`src/rtl/cnu_serial.sv`:
```
// Serial min-sum check-node unit: collects DEG variable-to-check messages, then
// emits DEG check-to-variable messages using min1/min2/idx and the sign product.
module cnu_serial #(
  parameter int DEG = 4,
  parameter int W   = 32
) (
  input  logic         clk,
  input  logic         rst,
  input  logic [W-1:0] q_in,
  input  logic         q_valid,
  output logic         q_ready,
  output logic [W-1:0] r_out,
  output logic         r_valid,
  input  logic         r_ready,
  output logic         r_last,
  output logic         parity_ok,
  output logic         dbg_state
);

  // Handshake: a transfer happens on a rising edge where valid and ready are
  // both high; valid never depends on ready, and held data stays stable.
  localparam int KW = (DEG > 1) ? $clog2(DEG) : 1;
  localparam logic [KW-1:0] LAST   = KW'(DEG - 1);
  localparam logic [W-1:0]  MAXMAG = {1'b0, {(W-1){1'b1}}};
  localparam logic [W-1:0]  MOSTNEG = {1'b1, {(W-1){1'b0}}};

  typedef enum logic {COLLECT = 1'b0, EMIT = 1'b1} state_t;

  state_t         state;
  logic [KW-1:0]  k;
  logic [KW-1:0]  j;
  logic [W-1:0]   min1;
  logic [W-1:0]   min2;
  logic [KW-1:0]  idx;
  logic [DEG-1:0] signs;

  logic [W-1:0] q_mag;
  logic [W-1:0] sel_mag;
  logic         sel_neg;
  logic         sign_prod;

  // The most negative input has no positive counterpart, so it saturates.
  always_comb begin
    q_mag = q_in;
    if (q_in == MOSTNEG)
      q_mag = MAXMAG;
    else if (q_in[W-1])
      q_mag = -q_in;
  end

  always_ff @(posedge clk or negedge rst) begin
    if (!rst) begin
      state <= COLLECT;
      k     <= '0;
      j     <= '0;
      min1  <= MAXMAG;
      min2  <= MAXMAG;
      idx   <= '0;
      signs <= '0;
    end else begin
      case (state)
        COLLECT: begin
          if (q_valid) begin
            signs[k] <= q_in[W-1];
            if (q_mag < min1) begin
              min2 <= min1;
              min1 <= q_mag;
              idx  <= k;
            end else if (q_mag < min2) begin
              min2 <= q_mag;
            end
            if (k == LAST) begin
              k     <= '0;
              state <= EMIT;
            end else begin
              k <= k + 1'b1;
            end
          end
        end
        EMIT: begin
          if (r_ready) begin
            if (j == LAST) begin
              j     <= '0;
              state <= COLLECT;
              min1  <= MAXMAG;
              min2  <= MAXMAG;
              idx   <= '0;
              signs <= '0;
            end else begin
              j <= j + 1'b1;
            end
          end
        end
        default: state <= COLLECT;
      endcase
    end
  end

  // Edge j excludes its own contribution: the owner of min1 gets min2, and
  // XOR-ing s_j back out of the full product leaves the product of the others.
  always_comb begin
    sign_prod = ^signs;
    sel_mag   = (j == idx) ? min2 : min1;
    sel_neg   = sign_prod ^ signs[j];
    r_out     = '0;
    if (state == EMIT && sel_mag != '0)
      r_out = sel_neg ? -sel_mag : sel_mag;
  end

  assign q_ready   = (state == COLLECT);
  assign r_valid   = (state == EMIT);
  assign r_last    = (state == EMIT) && (j == LAST);
  assign parity_ok = ~sign_prod;
  assign dbg_state = state;

endmodule

```
`config.mk`:
```
export PLATFORM = ihp-sg13g2
export DESIGN_NAME = cnu_serial
export DESIGN_NICKNAME = d
export VERILOG_FILES = /design/src/rtl/cnu_serial.sv
export SDC_FILE = /design/constraint.sdc
export NUM_CORES = 1
export LEC_CHECK = 0
export BUFFER_PORTS_ARGS = -buffer_cell sg13g2_buf_2
export CAP_MARGIN = 20
export CORE_MARGIN = 35
export CORE_UTILIZATION = 42
export CTS_CLUSTER_DIAMETER = 120
export CTS_CLUSTER_SIZE = 8
export DETAILED_ROUTE_END_ITERATION = 8
export SLEW_MARGIN = 25
export SYNTH_ARGS = -nofsm -noshare
export SYNTH_HDL_FRONTEND = slang
export SYNTH_SLANG_ARGS = --single-unit
```
`constraint.sdc`:
```
create_clock -name clk -period 4 [get_ports clk]
set_input_delay 0 -clock clk [delete_from_list [all_inputs] [get_ports clk]]
set_output_delay 0 -clock clk [all_outputs]
set_load 0.01 [all_outputs]
```
==> metrics.txt, run 1 <==
initial antenna violation count 0; hold path depth 4; crit path capture type output port; crit-path most repeated cell buf_1; hpwl dp 29000 µm; Worst Tran Pin Value 0.444 ns; Peak VDD IR 13.1 mV; final cycle utilization of the critical path 0.847; Cells after Synth 1110; failing checks max-fanout violations; TritonCTS clock tree built; Iter 0 DRT Violations 429; P&R area growth vs syn 7.33%; FMAX 295 MHz; total I/O pin count 73; CP required 4.00 ns; CTS root buf buf_8; Starting Density 0.430; setup TNS 0 ns; relative slew slack 0.823; H-tree depth 4; via count 7926; pins over their fanout limit 1; worst hold start q_in[25]; HP Class primary input to register; total die area 65300 µm²; Final Hold Fails 0; R2R Path End min2[23]; outcome complete, but fails checks; Die Wd 256 µm; Worst path depth 16; slowest stage cell, crit path nor4_1; PnR worst setup slack 0.613 ns; routed len/inst 29.8 µm; Design Power 5.52 mW; Die Height 256 µm; DRC viols 0; Core Region 33600 µm²; Port Buffers 72; slowest cell delay on critical path 0.41 ns; # setup viols final 0; Post-Syn Area 14500 µm²; final instance area 15500 µm²; buffer and inverter count on the worst path 4; crit path DAT 3.39 ns; Yosys cell types 34; row count 48; worst-skew pair later-pin latency 0.30 ns; synthesized flop and latch total 74; crit-path cells xor2_1 -> nor2_2 -> buf_1 -> nand2_1 -> o21ai_1 -> and3_1 -> nand4_1 -> nor4_1 -> and4_1 -> and2_1 -> o21ai_1 -> nand2_1 -> buf_1 -> buf_1 -> nor2_1 -> buf_2; syn_nets 1146; kind of critical path register to output port; R2R Setup Slk 1.26 ns; P per Cell Area 356 nW/µm²; critical path peak fanout 8; Tmin final 3.39 ns; skew final 0.0135 ns; vias in the first global route 7860; largest net degree at the start of global routing 17; Vias/cell 6.71; R2R cell count 14; critical path startpoint category register; Hold EP min1[25]; Filler Cells Inserted 2098; post-CTS sizing 0; Pre-antenna DRT Iters 5; first-pass GRT wire length 53400 µm; sequential fraction of the synthesis area 0.251; final WL 35200 µm; RSZ-0062 raised after global routing false; CTS Sinks 74; synth warn 1; CTS clk-pin slew, worst paths 0.03 ns; TritonCTS Buffers 17; Bufs on Longest Clock Path 2; CP delay by family, top simple AND/OR/NAND/NOR gates; worst r2r src min1[5]; Congestion Overflow GR 0; dpl ws 0.669 ns; Mean Syn Cell Area 13.0 µm²; Post CTS Setup Buffer Count 0; Placer Congestion 0.505; DP Area 14700 µm²; # Max-Cap Violations 0; CTS Hold Buffers Added 3; Layout Nets 1214; Well Taps 0; Slew Limit Fails 0; All-Layer GR Usage 0.0692; Inserted Diodes 0; share of layout cells above drive strength 1 0.0888; Leak Pwr 1200 nW; most common cell after layout, fill and taps aside nor2_1; most frequent cells in the layout nor2_1, mux2_1, o21ai_1, buf_1, nand2_1; Routed Antenna Nets 0
## stage by stage
step / util / std cells / hold WS (ns)
2_1_floorplan: - / 1110 / 0.0970
3_3_place_gp: 0.437 / 1156 / 0.201
3_5_place_dp: 0.437 / 1156 / 0.202
4_1_cts: 0.461 / 1182 / 0.0880
5_1_grt: 0.461 / 1182 / 0.134
6_report: 0.461 / 1182 / 0.138
## cell usage after synthesis
cell,count,area [µm²]
nor2_1,152,1100
mux2_1,106,1920
o21ai_1,89,807
nand2_1,84,610
buf_1,79,573
dfrbpq_1,74,3630
a21oi_1,53,481
nand3_1,53,481
inv_1,49,267
xnor2_1,38,552
xor2_1,35,508
nand4_1,28,305
nor3_1,28,254
a221oi_1,26,377
nor2b_1,26,236
and2_1,24,218
a22oi_1,21,228
buf_2,21,191
a21o_1,19,241
and3_1,14,178
and4_1,14,203
nand2b_1,14,127
buf_8,10,236
nor4_2,9,196
nor4_1,8,87.1
or2_1,8,72.6
nand3b_1,7,88.9
or4_1,6,87.1
buf_4,5,72.6
or3_1,4,50.8
nand2_2,3,32.7
a21oi_2,1,14.5
nor2_2,1,10.9
nor3_2,1,16.3
## worst reg2reg max path, delay by kind of cell (launching register included)
family,cells,stage delay (ns)
AND/OR/NAND/NOR,4,0.75
AO/OA/AOI/OAI,5,0.73
buffers and inverters,3,0.62
multiplexers,2,0.32
flip-flops,1,0.22
## area by class of cell
class / count / area [µm²] / area share
clock buffer: 17 / 749 / 0.0483
timing repair buffer: 164 / 1350 / 0.0870
multi-input combinational: 872 / 9490 / 0.612
sequential: 74 / 3630 / 0.234
inverter: 49 / 267 / 0.0172
clock inverter: 6 / 32.7 / 0.00211
## power breakdown
group	switching [mW]	internal, mW
Clock	0.255	0.602
Combinational	1.60	1.39
Sequential	0.272	1.40
## state kept, by name, indices dropped and copies added, names as in the netlist
| signal | cells |
|---|---|
| dbg_state | 1 |
| min2 | 32 |
| min1 | 31 |
| k | 2 |
| j | 2 |
| signs | 4 |
| idx | 2 |
## cell families after synthesis
logic type      after synthesis  synth area share
compound gates              209             0.149
simple gates                484             0.301
buf+inv                     164            0.0926
mux                         106             0.133
flops                        74             0.251
xor+xnor                     73            0.0733
## per-layer routing
metal	vias to the layer above	wire, µm	track usage
Metal2	3679	15900	0.147
Metal3	203	18400	0.131
Metal4	5	935	0.000196
Metal5	-	20	0
Metal1	4039	-	-
## worst max-delay path by stage
stage	startpoint	to	slack, ns
3_3_place_gp	q_in[1]	min1[9]	0.80
4_1_cts	j[1]	r_out[10]	0.56
2_1_floorplan	q_in[0]	min2[30]	1.62
6_report	j[1]	r_out[4]	0.61
5_1_grt	j[1]	r_out[10]	0.33
3_5_place_dp	q_in[1]	min2[23]	0.67
No activity file was read; power rests on OpenSTA's default activity.
==> run 2, diff against run 1 <==
- clock period: 4 -> 3.1 ns (I/O delays scaled with it)
==> run 2 against run 1 <==
Compared with the run above: the run still ends with max-fanout violations unresolved; sequential share of layout area fell by 0.57 points; critical path depth rose by 2; global-route usage grew 0.096 points; combinational power is 34% higher; register-to-register slack worse by 0.83 ns; highest routed layer unchanged.
==> metrics.txt, run 2 (synthesis gave the netlist of run 1 again) <==
outcome complete, but fails checks (unchanged); failing checks max-fanout violations (unchanged); crit path DAT 2.80 ns (was 3.39 ns); register area 3630 µm² (unchanged); DRC viols 0 (unchanged); R2R Setup Slk 0.43 ns (was 1.26 ns); Combinational Power Share 0.550 (was 0.541); Routed Antenna Nets 0 (unchanged); vias in the first global route 8169 (was 7860); worst hold start q_in[25] (unchanged); Core Region 33600 µm² (unchanged); Worst Tran Pin Value 0.363 ns (was 0.444 ns); Filler Cells Inserted 2075 (was 2098); FMAX 357 MHz; routed len/inst 28.9 µm (was 29.8 µm); Iter 0 DRT Violations 460 (was 429); skew final 0.00724 ns (was 0.0135 ns); crit path capture type output port (unchanged); CTS Sinks 74 (unchanged); critical path startpoint category register (unchanged); TritonCTS Buffers 17 (unchanged); row count 48 (unchanged); worst r2r src min1[5] (unchanged); Starting Density 0.430 (unchanged); Hold EP min1[25] (unchanged); # Max-Cap Violations 0 (unchanged); Layout Nets 1249 (was 1214); Die Wd 256 µm (unchanged); Vias/cell 6.60 (was 6.71); Congestion Overflow GR 0 (unchanged); total die area 65300 µm² (unchanged); P per Cell Area 455 nW/µm² (was 356 nW/µm²); total I/O pin count 73 (unchanged); Die Height 256 µm (unchanged); RSZ-0062 raised after global routing false (unchanged); R2R Path End min2[0] (was min2[23]); Inserted Diodes 0 (unchanged); pins over their fanout limit 1 (unchanged); TritonCTS clock tree built (unchanged); worst-skew pair later-pin latency 0.30 ns (about the same); largest registers min2 x32, min1 x31, signs x4 (unchanged); largest net degree at the start of global routing 17 (unchanged); Tmin final 2.80 ns; relative slew slack 0.855 (was 0.823); Placer Congestion 0.511 (was 0.505); # setup viols final 0 (unchanged); most common cell after layout, fill and taps aside nor2_1 (unchanged); CTS root buf buf_8 (unchanged); final cycle utilization of the critical path 0.903; R2R cell count 14 (unchanged); switching power 2.72 mW (was 2.12 mW); clock network power share 0.153 (was 0.155); Bufs on Longest Clock Path 2 (unchanged); All-Layer GR Usage 0.0702 (was 0.0692); critical path peak fanout 8 (unchanged); P&R area growth vs syn 9.99% (was 7.33%); Port Buffers 72 (unchanged); H-tree depth 4 (unchanged); HP Class primary input to register (unchanged); Well Taps 0 (unchanged); Peak VDD IR 7.18 mV (was 13.1 mV); final WL 35100 µm (was 35200 µm); share of layout cells above drive strength 1 0.104 (was 0.0888); Pre-antenna DRT Iters 5 (unchanged); switch share 0.376 (was 0.385); Reg power frac 0.297 (was 0.304); hpwl dp 29200 µm (was 29000 µm); first-pass GRT wire length 54200 µm (was 53400 µm); CTS clk-pin slew, worst paths 0.03 ns (about the same); most frequent cells in the layout nor2_1, mux2_1, buf_1, o21ai_1, nand2_1 (was nor2_1, mux2_1, o21ai_1, buf_1, nand2_1); Leak Pwr 1180 nW (was 1200 nW); Slew Limit Fails 0 (unchanged); setup TNS 0 ns (unchanged); CP required 3.10 ns (was 4.00 ns); hold path depth 4 (unchanged); initial antenna violation count 0 (unchanged); via count 8035 (was 7926); max reg flops 32 (unchanged); kind of critical path register to output port (unchanged); Final Hold Fails 0 (unchanged); Reg with most FFs min2 (unchanged); Design Power 7.23 mW (was 5.52 mW); Pint 4.51 mW (was 3.39 mW); Multi-input gate area 9500 µm² (was 9490 µm²)
run 2: cell types whose count changed in the layout (fill, tap and decap cells not counted), moves of 3 or more:
| cell | delta |
|---|---|
| buf_4 | +7 |
| buf_8 | +3 |
| buf_2 | +9 |
| buf_1 | +16 |
run 2: area by class of cell:
class | count | share of cell area
Clock buffer | 17 | 0.0471
Inverter | 49 | 0.0168
Multi-Input combinational cell | 872 | 0.598
Timing Repair Buffer | 199 | 0.108
Clock inverter | 6 | 0.00205
Sequential cell | 74 | 0.228
run 2: repair_timing:
action | in CTS | in global routing
hold buffers | 3 | 0
gates resized for setup | 0 | 7
setup buffers | 0 | 3
setup endpoints to repair | 0 | 30
endpoints found under the hold margin | 11 | 0
run 2: how the worst max path moves through the flow:
| stage | start | depth (start not counted) | slack [ns] | end |
|---|---|---|---|---|
| 5_1_grt | j[1] | 18 | 0.02 | r_out[20] |
| 3_3_place_gp | q_in[1] | 17 | 0.27 | min1[25] |
| 6_report | j[1] | 18 | 0.30 | r_out[20] |
| 2_1_floorplan | q_in[0] | 19 | 0.72 | min2[30] |
| 4_1_cts | j[0] | 17 | 0.02 | r_out[20] |
| 3_5_place_dp | q_in[27] | 16 | 0.20 | min2[22] |
run 2: critical path, cell delays in order, from the launching register on:
cell and delay, ns:
dfrbpq_1 0.22, xor2_1 0.14, nor2_2 0.13, buf_4 0.16, buf_1 0.12, nand2_1 0.07, o21ai_1 0.11, and3_2 0.22
nand4_1 0.13, buf_4 0.14, nor4_2 0.15, and4_1 0.22, and2_1 0.16, o21ai_1 0.08, nand2_2 0.11, buf_1 0.14
buf_8 0.10, nor2_1 0.04, buf_2 0.09
run 2: power groups by stage:
stage	Clock [mW]	Combinational (mW)	Sequential, mW
2_1_floorplan	0	3.00	1.93
3_3_place_gp	0	3.95	2.15
3_5_place_dp	0	3.98	2.15
4_1_cts	1.11	4.01	2.14
5_1_grt	1.15	4.41	2.19
6_report	1.10	3.98	2.14
run 2: layer usage:
metal / up-vias / routed length [µm] / GRT usage
Metal1: 4105 / - / -
Metal2: 3717 / 16000 / 0.152
Metal3: 207 / 18000 / 0.130
Metal4: 6 / 1030 / 0.000261
Metal5: - / 25 / 0
run 2: stage by stage:
step	setup WS, ns	cell area (µm²)	util	hold WS (ns)	instances
after floorplan	0.720	14500	-	0.0970	1110
after detailed placement	0.205	15000	0.447	0.215	1188
after global routing	0.0198	15900	0.473	0.171	1217
final	0.300	15900	0.473	0.154	1217
after CTS	0.0155	15800	0.471	0.126	1214
after global placement	0.267	15000	0.447	0.208	1188
==> run 3, diff against run 2 <==
==> constraint.sdc (replaced) <==
create_clock -name clk -period 3.1 [get_ports clk]
set_input_delay 0.62 -clock clk [delete_from_list [all_inputs] [get_ports clk]]
set_output_delay 0.62 -clock clk [all_outputs]
set_load 0.01 [all_outputs]
==> run 3 against run 2 <==
Compared with the run above: the run still ends with max-fanout violations unresolved; largest cell class unchanged; highest routed layer unchanged; via count grew 6.9%; critical path type unchanged; worst hold slack gained 0.15 ns; global-route usage grew 0.37 points; clock-buffer cell count is the same.
==> metrics.txt, run 3 (synthesis gave the netlist of run 1 again) <==
outcome complete, but fails checks (unchanged); failing checks max-fanout violations (unchanged); total I/O pin count 73 (unchanged); crit-path cells xnor2_1 -> nand4_1 -> a22oi_1 -> and2_1 -> and3_1 -> nand4_1 -> buf_4 -> nor4_2 -> and4_1 -> and2_2 -> buf_1 -> o21ai_1 -> nand2_2 -> buf_8 -> buf_16 -> nor2_2 -> buf_2 (was xor2_1 -> nor2_2 -> buf_4 -> buf_1 -> nand2_1 -> o21ai_1 -> and3_2 -> nand4_1 -> buf_4 -> nor4_2 -> and4_1 -> and2_1 -> o21ai_1 -> nand2_2 -> buf_1 -> buf_8 -> nor2_1 -> buf_2); final instance area 17500 µm² (was 15900 µm²); Worst Tran Pin Value 0.315 ns (was 0.363 ns); RSZ-0062 raised after global routing true (was false); hpwl dp 30800 µm (was 29200 µm); buffer and inverter count on the worst path 5 (was 6); All-Layer GR Usage 0.0739 (was 0.0702); slowest stage cell, crit path dfrbpq_2 (was dfrbpq_1); CTS root buf buf_8 (unchanged); largest net degree at the start of global routing 17 (unchanged); worst r2r src min1[5] (unchanged); Reg with most FFs min2 (unchanged); final cycle utilization of the critical path 0.981 (was 0.903); HP Class register to register (was primary input to register); DP Area 16300 µm² (was 15000 µm²); max reg flops 32 (unchanged); hold path depth 1 (was 4); Routed Antenna Nets 0 (unchanged); TritonCTS clock tree built (unchanged); final WL 37000 µm (was 35100 µm); Iter 0 DRT Violations 435 (was 460); CTS Sinks 74 (unchanged); Die Wd 256 µm (unchanged); crit-path most repeated cell nand4_1; slowest cell delay on critical path 0.19 ns (was 0.22 ns); Metal2 WL 17000 µm (was 16000 µm); pins over their fanout limit 1 (unchanged); row count 48 (unchanged); R2R cell count 18 (was 14); relative slew slack 0.874 (was 0.855); worst hold start k[0] (was q_in[25]); share of layout cells above drive strength 1 0.145 (was 0.104); FMAX 329 MHz (was 357 MHz); Well Taps 0 (unchanged); kind of critical path register to output port (unchanged); CP delay by family, top simple AND/OR/NAND/NOR gates (unchanged); R2R Setup Slk 0.69 ns (was 0.43 ns); Metal3 wire length 18600 µm (was 18000 µm); P per Cell Area 438 nW/µm² (was 455 nW/µm²); H-tree depth 4 (unchanged); initial antenna violation count 0 (unchanged); Die Height 256 µm (unchanged); skew final 0.00408 ns (was 0.00724 ns); via count 8586 (was 8035); Layout Nets 1410 (was 1249); R2R Path End min2[23] (was min2[0]); critical path peak fanout 8 (unchanged); # setup viols final 0 (unchanged); # Max-Cap Violations 0 (unchanged); Starting Density 0.430 (unchanged); P&R area growth vs syn 21.1% (was 9.99%); TritonCTS Buffers 17 (unchanged); Hold EP k[0] (was min1[25]); CTS Hold Buffers Added 0 (was 3); crit path capture type output port (unchanged); Pre-antenna DRT Iters 4 (was 5); Bufs on Longest Clock Path 2 (unchanged); Congestion Overflow GR 0 (unchanged); Final Hold Fails 0 (unchanged); CTS clk-pin slew, worst paths 0.03 ns (about the same); Leak Pwr 1100 nW (was 1180 nW); most frequent cells in the layout buf_1, nor2_1, mux2_1, buf_2, o21ai_1 (was nor2_1, mux2_1, buf_1, o21ai_1, nand2_1); largest registers min2 x32, min1 x31, signs x4 (unchanged); Peak VDD IR 6.93 mV (was 7.18 mV); Core Region 33600 µm² (unchanged); CP required 2.48 ns (was 3.10 ns); most common cell after layout, fill and taps aside buf_1 (was nor2_1); Slew Limit Fails 0 (unchanged); Vias/cell 6.23 (was 6.60); crit path DAT 2.42 ns (was 2.80 ns); vias in the first global route 8811 (was 8169); DRC viols 0 (unchanged); total die area 65300 µm² (unchanged); Port Buffers 72 (unchanged); critical path startpoint category register (unchanged); Tmin final 3.04 ns (was 2.80 ns); Inserted Diodes 0 (unchanged); routed len/inst 26.8 µm (was 28.9 µm); worst-skew pair later-pin latency 0.29 ns (was 0.30 ns); Placer Congestion 0.515 (was 0.511); first-pass GRT wire length 57800 µm (was 54200 µm); setup TNS 0 ns (unchanged); Metal4 wire len 1410 µm (was 1030 µm)
==> run 3: worst reg2reg max path: stages, from the launching register on <==
cell and delay, ns:
dfrbpq_1 0.20, inv_1 0.13, nor3_1 0.08, a21o_1 0.11, a221oi_1 0.15, buf_2 0.14
nand3_1 0.11, nand3_1 0.08, buf_2 0.09, a221oi_1 0.10, o21ai_1 0.14, a221oi_1 0.10
buf_2 0.12, buf_2 0.08, nor4_2 0.14, buf_2 0.13, buf_8 0.09, mux2_1 0.18
mux2_1 0.12
==> run 3: stage by stage <==
step / util / hold slack (ns) / setup WS [ns] / std cells / total power [mW]
6_report: 0.520 / 0.301 / 0.0601 / 1378 / 7.66
5_1_grt: 0.520 / 0.318 / -0.146 / 1378 / 8.18
4_1_cts: 0.510 / 0.302 / 0.00544 / 1366 / 7.44
3_5_place_dp: 0.484 / 0.292 / -0.128 / 1333 / 6.27
3_3_place_gp: 0.484 / 0.284 / -0.100 / 1333 / 6.20
2_1_floorplan: - / 0.288 / 0.100 / 1110 / 4.93
==> run 3: power breakdown <==
group / switching, mW / internal (mW)
Combinational: 2.23 / 2.20
Sequential: 0.312 / 1.81
Clock: 0.331 / 0.777
Total: 2.87 / 4.79
==> run 3: worst max-delay path by stage <==
| stage | from | endpoint | slack (ns) | cells past startpoint |
|---|---|---|---|---|
| 2_1_floorplan | q_in[0] | min2[30] | 0.10 | 19 |
| 3_3_place_gp | q_in[1] | min2[23] | -0.10 | 18 |
| 3_5_place_dp | q_in[1] | min2[23] | -0.13 | 20 |
| 4_1_cts | idx[0] | r_out[8] | 0.005 | 16 |
| 5_1_grt | idx[1] | r_out[31] | -0.15 | 14 |
| 6_report | idx[1] | r_out[4] | 0.06 | 17 |
==> run 3: cell type report <==
type                    count  area [µm²]
clock buffers              17         749
clock inverters             6        32.7
fillers                  2016       16100
inverters                  49         267
multi-input cells         872        9600
flip-flops and latches     74        3630
repair buffers            360        3220
==> run 3: what timing repair did <==
| action | in CTS | in global routing |
|---|---|---|
| setup buffers | 10 | 12 |
| pin swaps | 13 | 33 |
| resized for setup | 6 | 45 |
| endpoints found under the setup margin | 32 | 78 |
==> run 3: per-layer routing <==
layer | global-route usage | vias to the layer above | part of all wire
Metal5 | 0 | - | 0.00022
Metal3 | 0.134 | 257 | 0.50
Metal1 | - | 4422 | -
Metal4 | 0.00143 | 2 | 0.038
Metal2 | 0.162 | 3905 | 0.46
